File: src/rtl/mem_replay_pipe_pkg.sv
`default_nettype none
// ============================================================================
// Module      : mem_replay_pipe_pkg
// Description : Shared types for the memory replay delay line: flush
//               broadcast, memory dispatch packet, replay stage record.
// Revision    : 1.0
// ============================================================================
package mem_replay_pipe_pkg;

    localparam int ROB_TAG_W    = 4;
    localparam int ROB_SIZE     = 1 << ROB_TAG_W;
    localparam int REPLAY_CNT_W = 3;

    typedef struct packed {
        logic                valid;
        logic [ROB_SIZE-1:0] kill_mask;
    } branch_flush_t;

    typedef enum logic [1:0] {
        MEM_OP_LOAD  = 2'd0,
        MEM_OP_STORE = 2'd1,
        MEM_OP_AMO   = 2'd2,
        MEM_OP_FENCE = 2'd3
    } mem_op_e;

    typedef struct packed {
        logic [ROB_TAG_W-1:0] rob_tag;
        mem_op_e              op;
        logic [4:0]           prd;
        logic [15:0]          imm;
    } mem_dispatch_pack_t;

    typedef struct packed {
        logic                    valid;
        logic [REPLAY_CNT_W-1:0] cnt;
        mem_dispatch_pack_t      pack;
    } replay_stage_t;

    function automatic logic IsBrROBKill(input branch_flush_t f,
                                         input logic [ROB_TAG_W-1:0] tag);
        return f.valid & f.kill_mask[tag];
    endfunction

    // Saturating attempt counter: a fresh issue starts at zero.
    function automatic logic [REPLAY_CNT_W-1:0] next_replay_cnt(
        input logic                    is_replay,
        input logic [REPLAY_CNT_W-1:0] cnt
    );
        if (!is_replay)
            return '0;
        else if (&cnt)
            return cnt;
        else
            return cnt + 1'b1;
    endfunction

endpackage
`default_nettype wire

File: src/rtl/mem_replay_stage.sv
`default_nettype none
// ============================================================================
// Module      : mem_replay_stage
// Description : One replay delay stage: loads when not held, otherwise holds
//               its payload and only drops valid on a kill.
// Revision    : 1.0
// ============================================================================
module mem_replay_stage
    import mem_replay_pipe_pkg::*;
(
    input  logic                    clk,
    input  logic                    rst,
    input  branch_flush_t           i_flush,
    input  logic                    i_hold,
    input  logic                    i_load_valid,
    input  logic [REPLAY_CNT_W-1:0] i_load_cnt,
    input  mem_dispatch_pack_t      i_load_pack,
    output replay_stage_t           o_stage
);

    replay_stage_t r_stage;
    logic          w_kill;

    assign w_kill  = IsBrROBKill(i_flush, r_stage.pack.rob_tag);
    assign o_stage = r_stage;

    always_ff @(posedge clk or posedge rst) begin
        if (rst) begin
            r_stage <= '0;
        end else if (i_hold) begin
            r_stage.valid <= r_stage.valid & ~w_kill;
        end else begin
            r_stage.valid <= i_load_valid;
            r_stage.cnt   <= i_load_cnt;
            r_stage.pack  <= i_load_pack;
        end
    end

endmodule
`default_nettype wire

File: src/rtl/mem_replay_pipe.sv
`default_nettype none
// ============================================================================
// Module      : mem_replay_pipe
// Description : DEPTH-stage replay delay line between the memory issue select
//               stage and the AGU replay mux. Optional build macro
//               FALCO_REPLAY_DEPEND_SQUASH_EN drops the incoming packet when
//               load_depend_replay is raised outside a hold.
// Revision    : 1.0
// ============================================================================
module mem_replay_pipe
    import mem_replay_pipe_pkg::*;
#(
    parameter int DEPTH = 2
) (
    input  logic                          clk,
    input  logic                          rst,
    input  branch_flush_t                 recovery_flush_BCAST,
    input  logic                          recovery_stall,
    input  logic                          load_wake_up_failed_stall,
    input  logic                          replay_muldiv_stall,
    input  logic                          load_depend_replay,
    input  logic                          issue_instr_valid,
    input  mem_dispatch_pack_t            issue_instr_pack,
    input  logic                          issue_is_replay,
    input  logic [REPLAY_CNT_W-1:0]       issue_replay_cnt,
    output logic                          replay_issue_instr_valid,
    output mem_dispatch_pack_t            replay_issue_instr_pack,
    output logic [REPLAY_CNT_W-1:0]       replay_issue_cnt,
    output logic                          replay_limit_hit,
    output logic [$clog2(DEPTH+1)-1:0]    occupancy
);

    localparam int OCC_W = $clog2(DEPTH + 1);

    replay_stage_t               w_stage [DEPTH];
    logic [DEPTH-1:0]            w_valid;
    logic                        w_hold;
    logic                        w_squash;
    logic                        w_in_valid;
    logic [REPLAY_CNT_W-1:0]     w_in_cnt;

    assign w_hold = recovery_stall | load_wake_up_failed_stall | replay_muldiv_stall;

`ifdef FALCO_REPLAY_DEPEND_SQUASH_EN
    assign w_squash = load_depend_replay;
`else
    logic w_unused_load_depend;
    assign w_unused_load_depend = load_depend_replay;
    assign w_squash             = 1'b0;
`endif

    assign w_in_valid = issue_instr_valid
                      & ~IsBrROBKill(recovery_flush_BCAST, issue_instr_pack.rob_tag)
                      & ~w_squash;
    assign w_in_cnt   = next_replay_cnt(issue_is_replay, issue_replay_cnt);

    generate
        for (genvar i = 0; i < DEPTH; i++) begin : g_stage
            logic                    w_ld_valid;
            logic [REPLAY_CNT_W-1:0] w_ld_cnt;
            mem_dispatch_pack_t      w_ld_pack;

            if (i == 0) begin : g_head
                assign w_ld_valid = w_in_valid;
                assign w_ld_cnt   = w_in_cnt;
                assign w_ld_pack  = issue_instr_pack;
            end else begin : g_body
                // Kill applies to the packet as it moves, not just where it lands.
                assign w_ld_valid = w_stage[i-1].valid
                                  & ~IsBrROBKill(recovery_flush_BCAST, w_stage[i-1].pack.rob_tag);
                assign w_ld_cnt   = w_stage[i-1].cnt;
                assign w_ld_pack  = w_stage[i-1].pack;
            end

            mem_replay_stage u_stage (
                .clk          (clk),
                .rst          (rst),
                .i_flush      (recovery_flush_BCAST),
                .i_hold       (w_hold),
                .i_load_valid (w_ld_valid),
                .i_load_cnt   (w_ld_cnt),
                .i_load_pack  (w_ld_pack),
                .o_stage      (w_stage[i])
            );

            assign w_valid[i] = w_stage[i].valid;
        end
    endgenerate

    assign replay_issue_instr_valid = w_stage[DEPTH-1].valid;
    assign replay_issue_instr_pack  = w_stage[DEPTH-1].pack;
    assign replay_issue_cnt         = w_stage[DEPTH-1].cnt;
    assign replay_limit_hit         = w_stage[DEPTH-1].valid & (&w_stage[DEPTH-1].cnt);

    always_comb begin
        occupancy = '0;
        for (int i = 0; i < DEPTH; i++) begin
            occupancy = occupancy + OCC_W'(w_valid[i]);
        end
    end

endmodule
`default_nettype wire

File: config.mk
export PLATFORM = asap7
export DESIGN_NAME = mem_replay_pipe
export DESIGN_NICKNAME = d
export VERILOG_FILES = /design/src/rtl/mem_replay_pipe_pkg.sv /design/src/rtl/mem_replay_stage.sv /design/src/rtl/mem_replay_pipe.sv
export SDC_FILE = /design/constraint.sdc
export NUM_CORES = 1
export LEC_CHECK = 0
export BUFFER_PORTS_ARGS = -buffer_cell BUFx2_ASAP7_75t_R
export CELL_PAD_IN_SITES_DETAIL_PLACEMENT = 0
export CELL_PAD_IN_SITES_GLOBAL_PLACEMENT = 1
export CORE_MARGIN = 1
export CORE_UTILIZATION = 46
export CORNER = TC
export DETAILED_ROUTE_END_ITERATION = 8
export PLACE_DENSITY = 0.92
export RECOVER_POWER = 50
export SETUP_SLACK_MARGIN = 30.0
export SLEW_MARGIN = 5
export SYNTH_ARGS = -nofsm -noshare
export SYNTH_HDL_FRONTEND = slang
export SYNTH_SLANG_ARGS = --single-unit
File: constraint.sdc
# times in ps, capacitances in fF
create_clock -name clk -period 759 [get_ports clk]
set_input_delay 37.95 -clock clk [delete_from_list [all_inputs] [get_ports clk]]
set_output_delay 37.95 -clock clk [all_outputs]
set_load 1 [all_outputs]
Word level (Yosys, flattened, before mapping):

Index checks and enable logic that the tools add are counted.
Widths: inputs -> output; s select.

* flip-flop bits (word level): 62
* input bits: 55
* output and inout bits: 34
* word-level logic and storage cells: 41

* $add $sub $neg: 2
* $lt $le $gt $ge: 3
* multiplexer cells: 10
* bitwise operators: 12
* reduce and logical (&&, ||, !) cells: 2

Operators by type and width (count)
* $lt 4x5->1 const B: 3
* $bmux 1 s4: 3
* $and 1x1->1: 7
* $mux 3: 2
* $reduce_and 3->1: 2
* $mux 1: 5
* $add 3x1->3 const B: 1
* $not 1->1: 3
* $add 1x1->2: 1
* $or 1x1->1: 2

Logic depth before layout (Yosys ltp):

Gate-level depths: netlist of the first run.

* depth after elaboration: 6
* mapped depth: 7
* gate-level depth less buffers: 6

Cells and area by module:

A second synthesis of the first run with hierarchy kept.

* cells, all modules: 400
* area total of the unflattened synthesis: 52.211 µm²

Modules (own cells, without submodules)
* mem_replay_stage: times used 2, cells each 159, area an instance 22.526 µm²
* mem_replay_pipe: times used 1, cells each 82, area an instance 7.159 µm²

Worst setup path after synthesis of the first run:

Ideal clock, no wire load.

* path type: reg-to-reg
* start: reg g_stage[1].u_stage.r_stage, in the netlist g_stage[1].u_stage.o_stage[23]
* end: reg g_stage[1].u_stage.r_stage, in the netlist g_stage[1].u_stage.o_stage[30]
* library setup time: 8.7 ps
* arrival: 251.3 ps
* required time: 750.3 ps
* path slack: 499.0 ps
* stages on the path, launching flop included: 7
* buffers on the path: 1
* clock period less this slack: 260.0 ps
* cells stage by stage: DFFASRHQNx1 -> BUFx4f -> OA211x2 -> OA21x2 -> OR5x1 -> OA21x2 -> AO32x1

* word-level cells in the longest chain between the ends: 6

Ends and longest elaborated chain
* start: declaration: line mem_replay_stage.sv:21 `replay_stage_t r_stage;`
* $bmux 1 s4: line mem_replay_pipe_pkg.sv:41 `return f.valid & f.kill_mask[tag];`
* $mux 1 (implied by the code): line mem_replay_pipe_pkg.sv:41
* $and 1x1->1: line mem_replay_pipe_pkg.sv:41
* $not 1->1: line mem_replay_stage.sv:31 `r_stage.valid <= r_stage.valid & ~w_kill;`
* $and 1x1->1: line mem_replay_stage.sv:31
* $mux 1: line mem_replay_stage.sv:30 `end else if (i_hold) begin`

Every way passes these cells. The select of a mux whose other input is x is not followed.
A chain may end at the register's enable or synchronous reset.

Worst setup path after layout of the first run:

* start: reg g_stage[0].u_stage.r_stage, in the netlist g_stage[0].u_stage.o_stage[23]
* end: reg g_stage[1].u_stage.r_stage, in the netlist g_stage[1].u_stage.o_stage[30]

* word-level cells in the longest chain between the ends: 6

Ends and longest elaborated chain
* start: declaration: line mem_replay_stage.sv:21
* $bmux 1 s4: line mem_replay_pipe_pkg.sv:41
* $mux 1 (implied by the code): line mem_replay_pipe_pkg.sv:41
* $and 1x1->1: line mem_replay_pipe_pkg.sv:41
* $not 1->1: line mem_replay_pipe.sv:70 `& ~IsBrROBKill(recovery_flush_BCAST, w_stage[i-1].pack.rob_tag);`
* $and 1x1->1: line mem_replay_pipe.sv:70
* $mux 1: line mem_replay_stage.sv:30

Every way passes these cells. The select of a mux whose other input is x is not followed.

==> flow_summary.yaml, run 1 <==
critical_path:
  path_delay_family: "flip-flops"
  reg2reg_slack_ps: 449
  crit_slowest_cell: "DFFASRHQNx1"
  crit_required_ps: 814
  cp_cell_sequence: "INVx1, NAND2x1, OA211x2, OR4x1, OA21x2, AO32x1"
  critical_path_class: "reg -> reg"
  timing.rr.start: "g_stage[0].u_stage.o_stage[23]"
  ff2ff_path_depth: 6
  endpoint_kind: "flop"
  arrival_ps: 366
  slowest_delay_ps: 116
  r2r-end: "g_stage[1].u_stage.o_stage[30]"
  worst-path-buf-inv: 1
  crit_fanout: 16
  worst_setup_path_start_kind: "flop"
drt:
  m2_length_um: 325
  m4_wirelength_um: 87
  drc: 0
  drtIter0Drc: 103
  top_layer_used: "M5"
  drt_pass1_iterations: 4
  viasPerCell: 6.00
  wl_per_cell_um: 1.52
  route.m3.wl_um: 427
  drt_wl_total_um: 893
  ant_nets: 0
  num_vias: 3526
sta:
  fin_crit_ps: 310
  slew_headroom: -0.657
  fmax_mhz: 3220
  post-route-period-util: 0.409
  rsz0062_at_grt: "false"
  hold_viol_final: 0
  finClkSkew_ps: 6.40
  slew_violations: 63
  tns_ps: 0
  worstMarginPinSlew_ps: 530
  setup_viol: 0
cts:
  cts-root-buf: "BUFx2"
  post-cts-setup-buffer-count: 0
  cts_max_level: 3
  clk_pin_slew_ps: 36
  insertion_delay_ps: 63
  cts.sinks: 62
  tritoncts: "done"
  cts_max_path_buffers: 2
  cts_made_buffers: 9
synth:
  syn_area_um2: 47.7
  synthDominantCellAreaShare: 0.493
  syn_inst: 343
  yosysSeqAreaShare: 0.493
  avgSynthCellArea_um2: 0.139
  yosysTopAreaCell: "DFFASRHQNx1"
  synth_cell_types: 24
  synth_warnings: 1
  yosys-top-cells-area: "DFFASRHQNx1 (49%), NAND2x1 (14%), OA21x2 (13%)"
  ys_ff_latch: 62
power_and_ir_drop:
  p_leak_nw: 41.2
  ir_drop_mv: 1.30
  total_power_uw: 265
  power_density_nw_per_um2: 4390
die:
  io_pins: 89
  coreArea_um2: 101
  fp-row-count: 37
  dieArea_um2: 148
  die_y_um: 12.2
  die_x_um: 12.2
  initial_core_util: 0.471
outcome:
  violations: "max-capacitance violations, max-slew violations"
  status: "finished with violations"
layout:
  drive_gt1_frac: 0.438
  fin_area_um2: 60.5
  fin_nets: 565
  final_cell_mix: "BUFx2 (122), NAND2x1 (78), OA21x2 (63)"
  diodes: 0
  area_delta_synth_final_pct: 26.8
  final_util: 0.597
  fillers: 573
  largest_reg_flops: 62
  final_common_cell: "BUFx2"
global_routing:
  grt_pass1_vias: 3418
  grt_usage: 0.0746
  grt_max_degree: 63
  grt_pass1_wl_um: 1470
  overflow: 0
worst_hold_path:
  whs_path_depth: 3
  min_to: "g_stage[0].u_stage.o_stage[14]"
  hold_path_class: "in -> reg"
  hp-start: "issue_instr_pack[14]"
placement:
  io_buffers: 87
  place_area_um2: 57.3
  globalplace.congestion: 0.537
  hpwl_um: 655
flow_run:
  drv_cap: 1
-- area by class of cell --
type | count | area, µm² | area share
timing repair buffer | 114 | 8.33 | 0.138
tap | 74 | 2.16 | 0.0357
clock buffer | 11 | 1.06 | 0.0176
inverter | 56 | 2.49 | 0.0412
tie | 62 | 2.71 | 0.0448
sequential | 62 | 23.5 | 0.388
multi-input combinational | 205 | 19.9 | 0.329
clock inverter | 4 | 0.350 | 0.00578
-- metal layers --
| layer | vias up | track usage |
|---|---|---|
| M2 | 1893 | 0.158 |
| M4 | 60 | 0.0283 |
| M6 | 0 | 0 |
| M5 | 0 | 0.0326 |
| M1 | 1373 | - |
| M3 | 200 | 0.149 |
| M7 | - | 0 |
-- tightest hold or removal path, delay by kind of cell --
family / cells / cell delay, ps
buffers and inverters: 2 / 32
AO/OA/AOI/OAI: 1 / 22
-- Yosys cell counts (all sizes together) --
cell type	count
OR5	1
AO32	2
NOR3	1
TIEHI	1
BUF	19
OA21	63
AO21	11
AND3	2
OA211	22
OR4	6
AND2	6
DFFASRHQN	62
OR2	1
XOR2	1
AO22	1
OR3	2
NAND2	78
INV	56
NOR2	8
-- cell families (layout without fill, tap and decap cells) --
kind of cell	after synthesis	after routing	share of synthesized area
AND/OR/NAND/NOR	105	105	0.198
buffers and inverters	75	185	0.0892
flip-flops	62	62	0.493
other	1	62	0.000917
AO/OA/AOI/OAI	99	99	0.216
XOR/XNOR	1	1	0.00336
-- report_power, final --
| group | total, mW | internal [mW] | switching [mW] |
|---|---|---|---|
| logic | 0.0800 | 0.0457 | 0.0343 |
| registers | 0.124 | 0.109 | 0.0141 |
| clock network | 0.0619 | 0.0254 | 0.0365 |
-- what timing repair did --
action	CTS	global route
resized for setup	0	0
hold buffers	25	0
hold endpoints to repair	25	0
-- how the worst max path moves through the flow --
stage                                   startpoint                        endpoint  slack (ps)  depth (start not counted)
floorplan           g_stage[1].u_stage.o_stage[23]  g_stage[1].u_stage.o_stage[30]         499                          6
global placement         load_wake_up_failed_stall  g_stage[0].u_stage.o_stage[29]         420                          5
detailed placement       load_wake_up_failed_stall  g_stage[0].u_stage.o_stage[27]         421                          5
CTS                 g_stage[0].u_stage.o_stage[23]  g_stage[1].u_stage.o_stage[30]         450                          6
global route        g_stage[0].u_stage.o_stage[23]  g_stage[1].u_stage.o_stage[30]         442                          6
finish              g_stage[0].u_stage.o_stage[23]  g_stage[1].u_stage.o_stage[30]         449                          6
-- through the flow --
stage	setup WS (ps)	hold WS, ps	instances
after floorplan	499	48.6	404
after global placement	420	65.1	548
after detailed placement	421	65.2	548
after CTS	450	5.99	588
after global routing	442	1.76	588
final	449	7.30	588
(Power assumes the default switching activity.)
==> run 2: changes to the inputs <==
--- a/config.mk
+++ b/config.mk
@@ -9,10 +9,10 @@
 export CELL_PAD_IN_SITES_DETAIL_PLACEMENT = 0
 export CELL_PAD_IN_SITES_GLOBAL_PLACEMENT = 1
 export CORE_MARGIN = 1
-export CORE_UTILIZATION = 46
+export CORE_UTILIZATION = 43
 export CORNER = TC
 export DETAILED_ROUTE_END_ITERATION = 8
-export PLACE_DENSITY = 0.92
+export PLACE_DENSITY = 0.87
 export RECOVER_POWER = 50
 export SETUP_SLACK_MARGIN = 30.0
 export SLEW_MARGIN = 5
==> constraint.sdc (replaced) <==
# times in ps, capacitances in fF
create_clock -name clk -period 310 [get_ports clk]
set_input_delay 15.5 -clock clk [delete_from_list [all_inputs] [get_ports clk]]
set_output_delay 15.5 -clock clk [all_outputs]
set_load 1 [all_outputs]
==> run 2 against run 1 <==
  * The run now ends clean
  * Hold slack worse by 1.8 ps
  * First-iteration DRC count down 14%
  * Die area up 5.8%
  * Global-route usage up 0.26 points
  * Worst setup slack worse by 410 ps
  * Critical endpoint is now g_stage[0].u_stage.o_stage[30]
  * Largest cell class unchanged
  * Largest power group unchanged
  * Highest routed layer unchanged
==> flow_summary.yaml, run 2 (same netlist as run 1, synthesis figures left out) <==
outcome:
  status: "finished, final reports clean"
cts:
  cts_made_buffers: 9
  cts-root-buf: "BUFx2"
  tritoncts: "done"
  cts_max_path_buffers: 2
  cts_max_level: 3
  clk_pin_slew_ps: 33
  cts.sinks: 62
  cts_resized: 0
  insertion_delay_ps: 61
drt:
  ant_nets: 0
  drc: 0
  viasPerCell: 5.84
  drtIter0Drc: 89
  wl_per_cell_um: 1.51
  drt_pass1_iterations: 4
  num_vias: 3732
  drt_wl_total_um: 964
critical_path:
  ff2ff_path_depth: 7
  slowest_delay_ps: 60
  r2r-end: "g_stage[0].u_stage.o_stage[30]"
  crit_slowest_cell: "DFFASRHQNx1"
  crit_fanout: 16
  arrival_ps: 323
  cp_cell_sequence: "BUFx3, INVx1, NAND2x1, OA211x2, OR4x1, OA21x2, AO32x1"
  crit_required_ps: 363
  critical_path_class: "reg -> reg"
  timing.rr.start: "g_stage[0].u_stage.o_stage[23]"
  worst_setup_path_start_kind: "flop"
  endpoint_kind: "flop"
  reg2reg_slack_ps: 40
sta:
  rsz0062_at_grt: "false"
  hold_viol_final: 0
  tns_ps: 0
  worstMarginPinSlew_ps: 305
  slew_violations: 0
  setup_viol: 0
  slew_headroom: 0.0477
  fmax_mhz: 3700
  fin_crit_ps: 270
  finClkSkew_ps: 6.33
  post-route-period-util: 0.872
worst_hold_path:
  hp-start: "issue_replay_cnt[2]"
  whs_path_depth: 4
  min_to: "g_stage[0].u_stage.o_stage[29]"
  hold_path_class: "in -> reg"
placement:
  hpwl_um: 683
  globalplace.congestion: 0.548
  io_buffers: 87
  place_area_um2: 58.0
global_routing:
  overflow: 0
  grt_pass1_vias: 3581
  grt_max_degree: 45
  grt_usage: 0.0771
  grt_pass1_wl_um: 1570
die:
  coreArea_um2: 107
  fp-row-count: 38
  die_x_um: 12.5
  dieArea_um2: 157
  die_y_um: 12.5
  io_pins: 89
  initial_core_util: 0.444
layout:
  largest_reg_flops: 62
  fin_area_um2: 64.4
  diodes: 0
  final_common_cell: "BUFx2"
  fin_nets: 614
  area_delta_synth_final_pct: 34.9
  final_cell_mix: "BUFx2 (164), NAND2x1 (78), OA21x2 (63)"
  drive_gt1_frac: 0.487
power_and_ir_drop:
  ir_drop_mv: 3.42
  p_leak_nw: 45.2
  power_density_nw_per_um2: 10300
flow_run:
  drv_cap: 0
==> run 2: changes by cell type in the layout (fill, tap and decap cells not counted) <==
| cell | change |
|---|---|
| BUFx2 | +42 |
| INVx4 | -1 |
| INVx3 | -1 |
| BUFx6f | +2 |
| BUFx8 | +1 |
| BUFx3 | +7 |
| BUFx10 | -1 |
==> run 2: how the worst max path moves through the flow <==
| stage | slack [ps] | startpoint | to |
|---|---|---|---|
| after floorplan | 50 | g_stage[1].u_stage.o_stage[23] | g_stage[1].u_stage.o_stage[30] |
| after global placement | 37 | g_stage[1].u_stage.o_stage[23] | g_stage[1].u_stage.o_stage[30] |
| after detailed placement | 35 | g_stage[1].u_stage.o_stage[23] | g_stage[1].u_stage.o_stage[30] |
| after CTS | 34 | g_stage[0].u_stage.o_stage[24] | g_stage[0].u_stage.o_stage[30] |
| after global routing | 32 | g_stage[0].u_stage.o_stage[25] | g_stage[0].u_stage.o_stage[30] |
| final | 40 | g_stage[0].u_stage.o_stage[23] | g_stage[0].u_stage.o_stage[30] |
==> run 2: what timing repair did <==
item                                    4_1_cts  5_1_grt
hold buffers                                 53       11
setup buffers                                 3        2
endpoints found under the setup margin        1        2
pin swaps                                     0        0
hold endpoints to repair                     63       10
==> run 2: metal layers <==
metal / up-vias / wire length (µm) / GRT usage / part of all wire
M1: 1471 / - / - / -
M2: 1990 / 366 / 0.174 / 0.38
M3: 215 / 460 / 0.150 / 0.48
M4: 56 / 92 / 0.0258 / 0.095
M5: 0 / 44 / 0.0312 / 0.046
M6: 0 / 0 / 0 / 0
M7: - / 0 / 0 / 0
==> run 2: area by class of cell <==
type / count / area [µm²]
tap: 76 / 2.22
clock inverter: 2 / 0.190
fill: 589 / 43.1
multi-input combinational: 205 / 19.9
timing repair buffer: 163 / 12.1
sequential: 62 / 23.5
inverter: 56 / 2.49
tie: 62 / 2.71
clock buffer: 13 / 1.18
==> run 2: per-stage QoR <==
step	worst slack [ps]	instances	util	hold slack, ps	power [mW]
final	39.7	639	0.599	5.54	0.662
after global routing	32.1	639	0.599	0.160	0.687
after CTS	33.7	626	0.591	0.0986	0.661
after detailed placement	35.2	555	0.539	42.8	0.503
after global placement	37.4	555	0.539	42.7	0.501
after floorplan	50.0	404	-	26.2	0.451
==> run 2: worst max-delay path: cells and delay by family, from the launching register on <==
kind | cells | cell delay [ps]
AOI/OAI and AO/OA | 3 | 94
buffers and inverters | 2 | 59
DFF | 1 | 60
and+or+nand+nor | 2 | 48
==> run 2: report_power, final <==
part           internal [mW]  total [mW]  switching, mW
clock                 0.0629       0.147         0.0841
sequential             0.267       0.295         0.0276
combinational          0.125       0.220         0.0953
total                  0.455       0.662          0.207
==> run 3: changes to the inputs <==
--- a/config.mk
+++ b/config.mk
@@ -6,10 +6,8 @@
 export NUM_CORES = 1
 export LEC_CHECK = 0
 export BUFFER_PORTS_ARGS = -buffer_cell BUFx2_ASAP7_75t_R
-export CELL_PAD_IN_SITES_DETAIL_PLACEMENT = 0
-export CELL_PAD_IN_SITES_GLOBAL_PLACEMENT = 1
 export CORE_MARGIN = 1
-export CORE_UTILIZATION = 43
+export CORE_UTILIZATION = 55
 export CORNER = TC
 export DETAILED_ROUTE_END_ITERATION = 8
 export PLACE_DENSITY = 0.87
==> run 3 against run 2 <==
  * Total power increased by 1.5%
  * Global-route usage increased by 2.6 points
  * Non-clock buffer count increased by 18
  * Hold slack got worse by 1.8 ps
  * Clock power about the same
  * Count of clock-buffer cells in the layout decreased by 1
  * Maximum frequency decreased by 0.26%
  * Utilization increased by 17 points
  * Worst setup slack got worse by 0.71 ps
  * Largest power group unchanged
  * Sequential power about the same
  * Routed wire length increased by 15%
==> flow_summary.yaml, run 3 (same netlist as run 1, synthesis figures left out) <==
sta:
  fin_crit_ps: 271
  finClkSkew_ps: 5.51
  worstMarginPinSlew_ps: 266
  post-route-period-util: 0.874
  slew_headroom: 0.169
  fmax_mhz: 3690
  setup_viol: 0
  hold_viol_final: 0
  tns_ps: 0
  rsz0062_at_grt: "false"
  slew_violations: 0
global_routing:
  grt_usage: 0.103
  grt_pass1_vias: 3717
  grt_max_degree: 56
  grt_pass1_wl_um: 1650
  overflow: 0
power_and_ir_drop:
  clkPwrFrac: 0.220
  pwr-share-seq: 0.441
  p_sw_frac: 0.331
  p_leak_nw: 46.9
  p_int_uw: 450
  p_sw_uw: 222
  ir_drop_mv: 3.05
  p_comb_frac: 0.339
  power_density_nw_per_um2: 10200
cts:
  cts_resized: 0
  cts_max_level: 3
  cts_made_buffers: 9
  cts.sinks: 62
  insertion_delay_ps: 64
  cts-root-buf: "BUFx2"
  tritoncts: "done"
  cts_max_path_buffers: 2
  clk_pin_slew_ps: 33
critical_path:
  crit_fanout: 15
  crit_required_ps: 369
  critical_path_class: "reg -> reg"
  worst-path-buf-inv: 1
  slowest_delay_ps: 65
  crit_slowest_cell: "DFFASRHQNx1"
  endpoint_kind: "flop"
  path_delay_family: "compound AO/OA/AOI/OAI gates"
  cp_cell_sequence: "BUFx3, NAND2x1, OA211x2, AO21x1, OR4x1, OA21x2, AO32x1"
  arrival_ps: 330
  worst_setup_path_start_kind: "flop"
  ff2ff_path_depth: 7
  cp.depth: 7
  reg2reg_slack_ps: 39
layout:
  fillers: 410
  final_cell_mix: "BUFx2 (181), NAND2x1 (78), OA21x2 (63)"
  area_delta_synth_final_pct: 37.5
  final_common_cell: "BUFx2"
  largest_reg_flops: 62
  final_util: 0.770
  fin_nets: 632
  diodes: 0
  drive_gt1_frac: 0.503
die:
  fp-row-count: 34
  initial_core_util: 0.560
  dieArea_um2: 128
  io_pins: 89
  die_y_um: 11.3
  die_x_um: 11.3
  coreArea_um2: 85.3
drt:
  num_vias: 3975
  drc: 0
  m2_length_um: 331
  ant_nets: 0
  m4_wirelength_um: 118
  drtIter0Drc: 40
  route.m3.wl_um: 586
  viasPerCell: 6.12
  drt_wl_total_um: 1110
  wl_per_cell_um: 1.70
  drt_pass1_iterations: 4
placement:
  hpwl_um: 694
  io_buffers: 87
  globalplace.congestion: 0.585
flow_run:
  drv_cap: 0
worst_hold_path:
  hold_path_class: "in -> reg"
  whs_path_depth: 4
outcome:
  status: "finished, final reports clean"
-- run 3: timing repair --
action,CTS,global route
hold buffers,58,24
endpoints found under the setup margin,1,2
hold endpoints to repair,61,24
pin swaps,0,0
setup buffers,1,3
-- run 3: final timing paths --
kind	from	end
setup / recovery	g_stage[0].u_stage.o_stage[23]	g_stage[0].u_stage.o_stage[30]
hold / removal	recovery_flush_BCAST[16]	g_stage[1].u_stage.o_stage[30]
setup reg to reg	g_stage[0].u_stage.o_stage[23]	g_stage[0].u_stage.o_stage[30]
hold reg to reg	g_stage[0].u_stage.o_stage[20]	g_stage[1].u_stage.o_stage[20]
max in group asynchronous	rst	g_stage[1].u_stage.o_stage[28]
min in group asynchronous	rst	g_stage[0].u_stage.o_stage[7]
-- run 3: area by class of cell --
cell class	count	area, µm²	share of cell area
Clock buffer	12	1.01	0.0153
Clock inverter	4	0.365	0.00555
Inverter	56	2.49	0.0380
Multi-Input combinational cell	205	19.9	0.303
Sequential cell	62	23.5	0.358
Tap cell	68	1.98	0.0302
Tie cell	62	2.71	0.0413
Timing Repair Buffer	181	13.6	0.208
-- run 3: worst reg2reg max path, stage delays in order (launching register included) --
cell and delay (ps):
DFFASRHQNx1 65, BUFx3 38, NAND2x1 15, OA211x2 36, AO21x1 25, OR4x1 37, OA21x2 19, AO32x1 31
-- run 3: metal layers --
metal / track usage / share of wire / vias to the layer above
M3: 0.223 / 0.53 / 294
M1: - / - / 1508
M6: 0 / 0 / 0
M4: 0.0366 / 0.11 / 67
M2: 0.204 / 0.30 / 2106
M5: 0.0400 / 0.062 / 0
M7: 0 / 0 / -
-- run 3: metrics by stage --
step                      hold slack, ps  power, mW  worst slack [ps]  cell area [µm²]  cells
after floorplan                     26.2      0.451              50.0             50.4    404
after global placement              42.7      0.500              35.7             58.0    548
after detailed placement            42.7      0.504              34.0             58.0    548
after CTS                          0.223      0.659              35.2             63.7    623
after global routing                1.28      0.693              32.2             65.6    650
final                               3.73      0.672              39.0             65.6    650
-- run 3: power by group through the flow --
stage                     Sequential (mW)  Clock [mW]  Combinational [mW]
after floorplan                     0.300           0               0.151
after global placement              0.304           0               0.196
after detailed placement            0.305           0               0.199
after CTS                           0.296       0.146               0.216
after global routing                0.299       0.156               0.238
final                               0.296       0.148               0.228
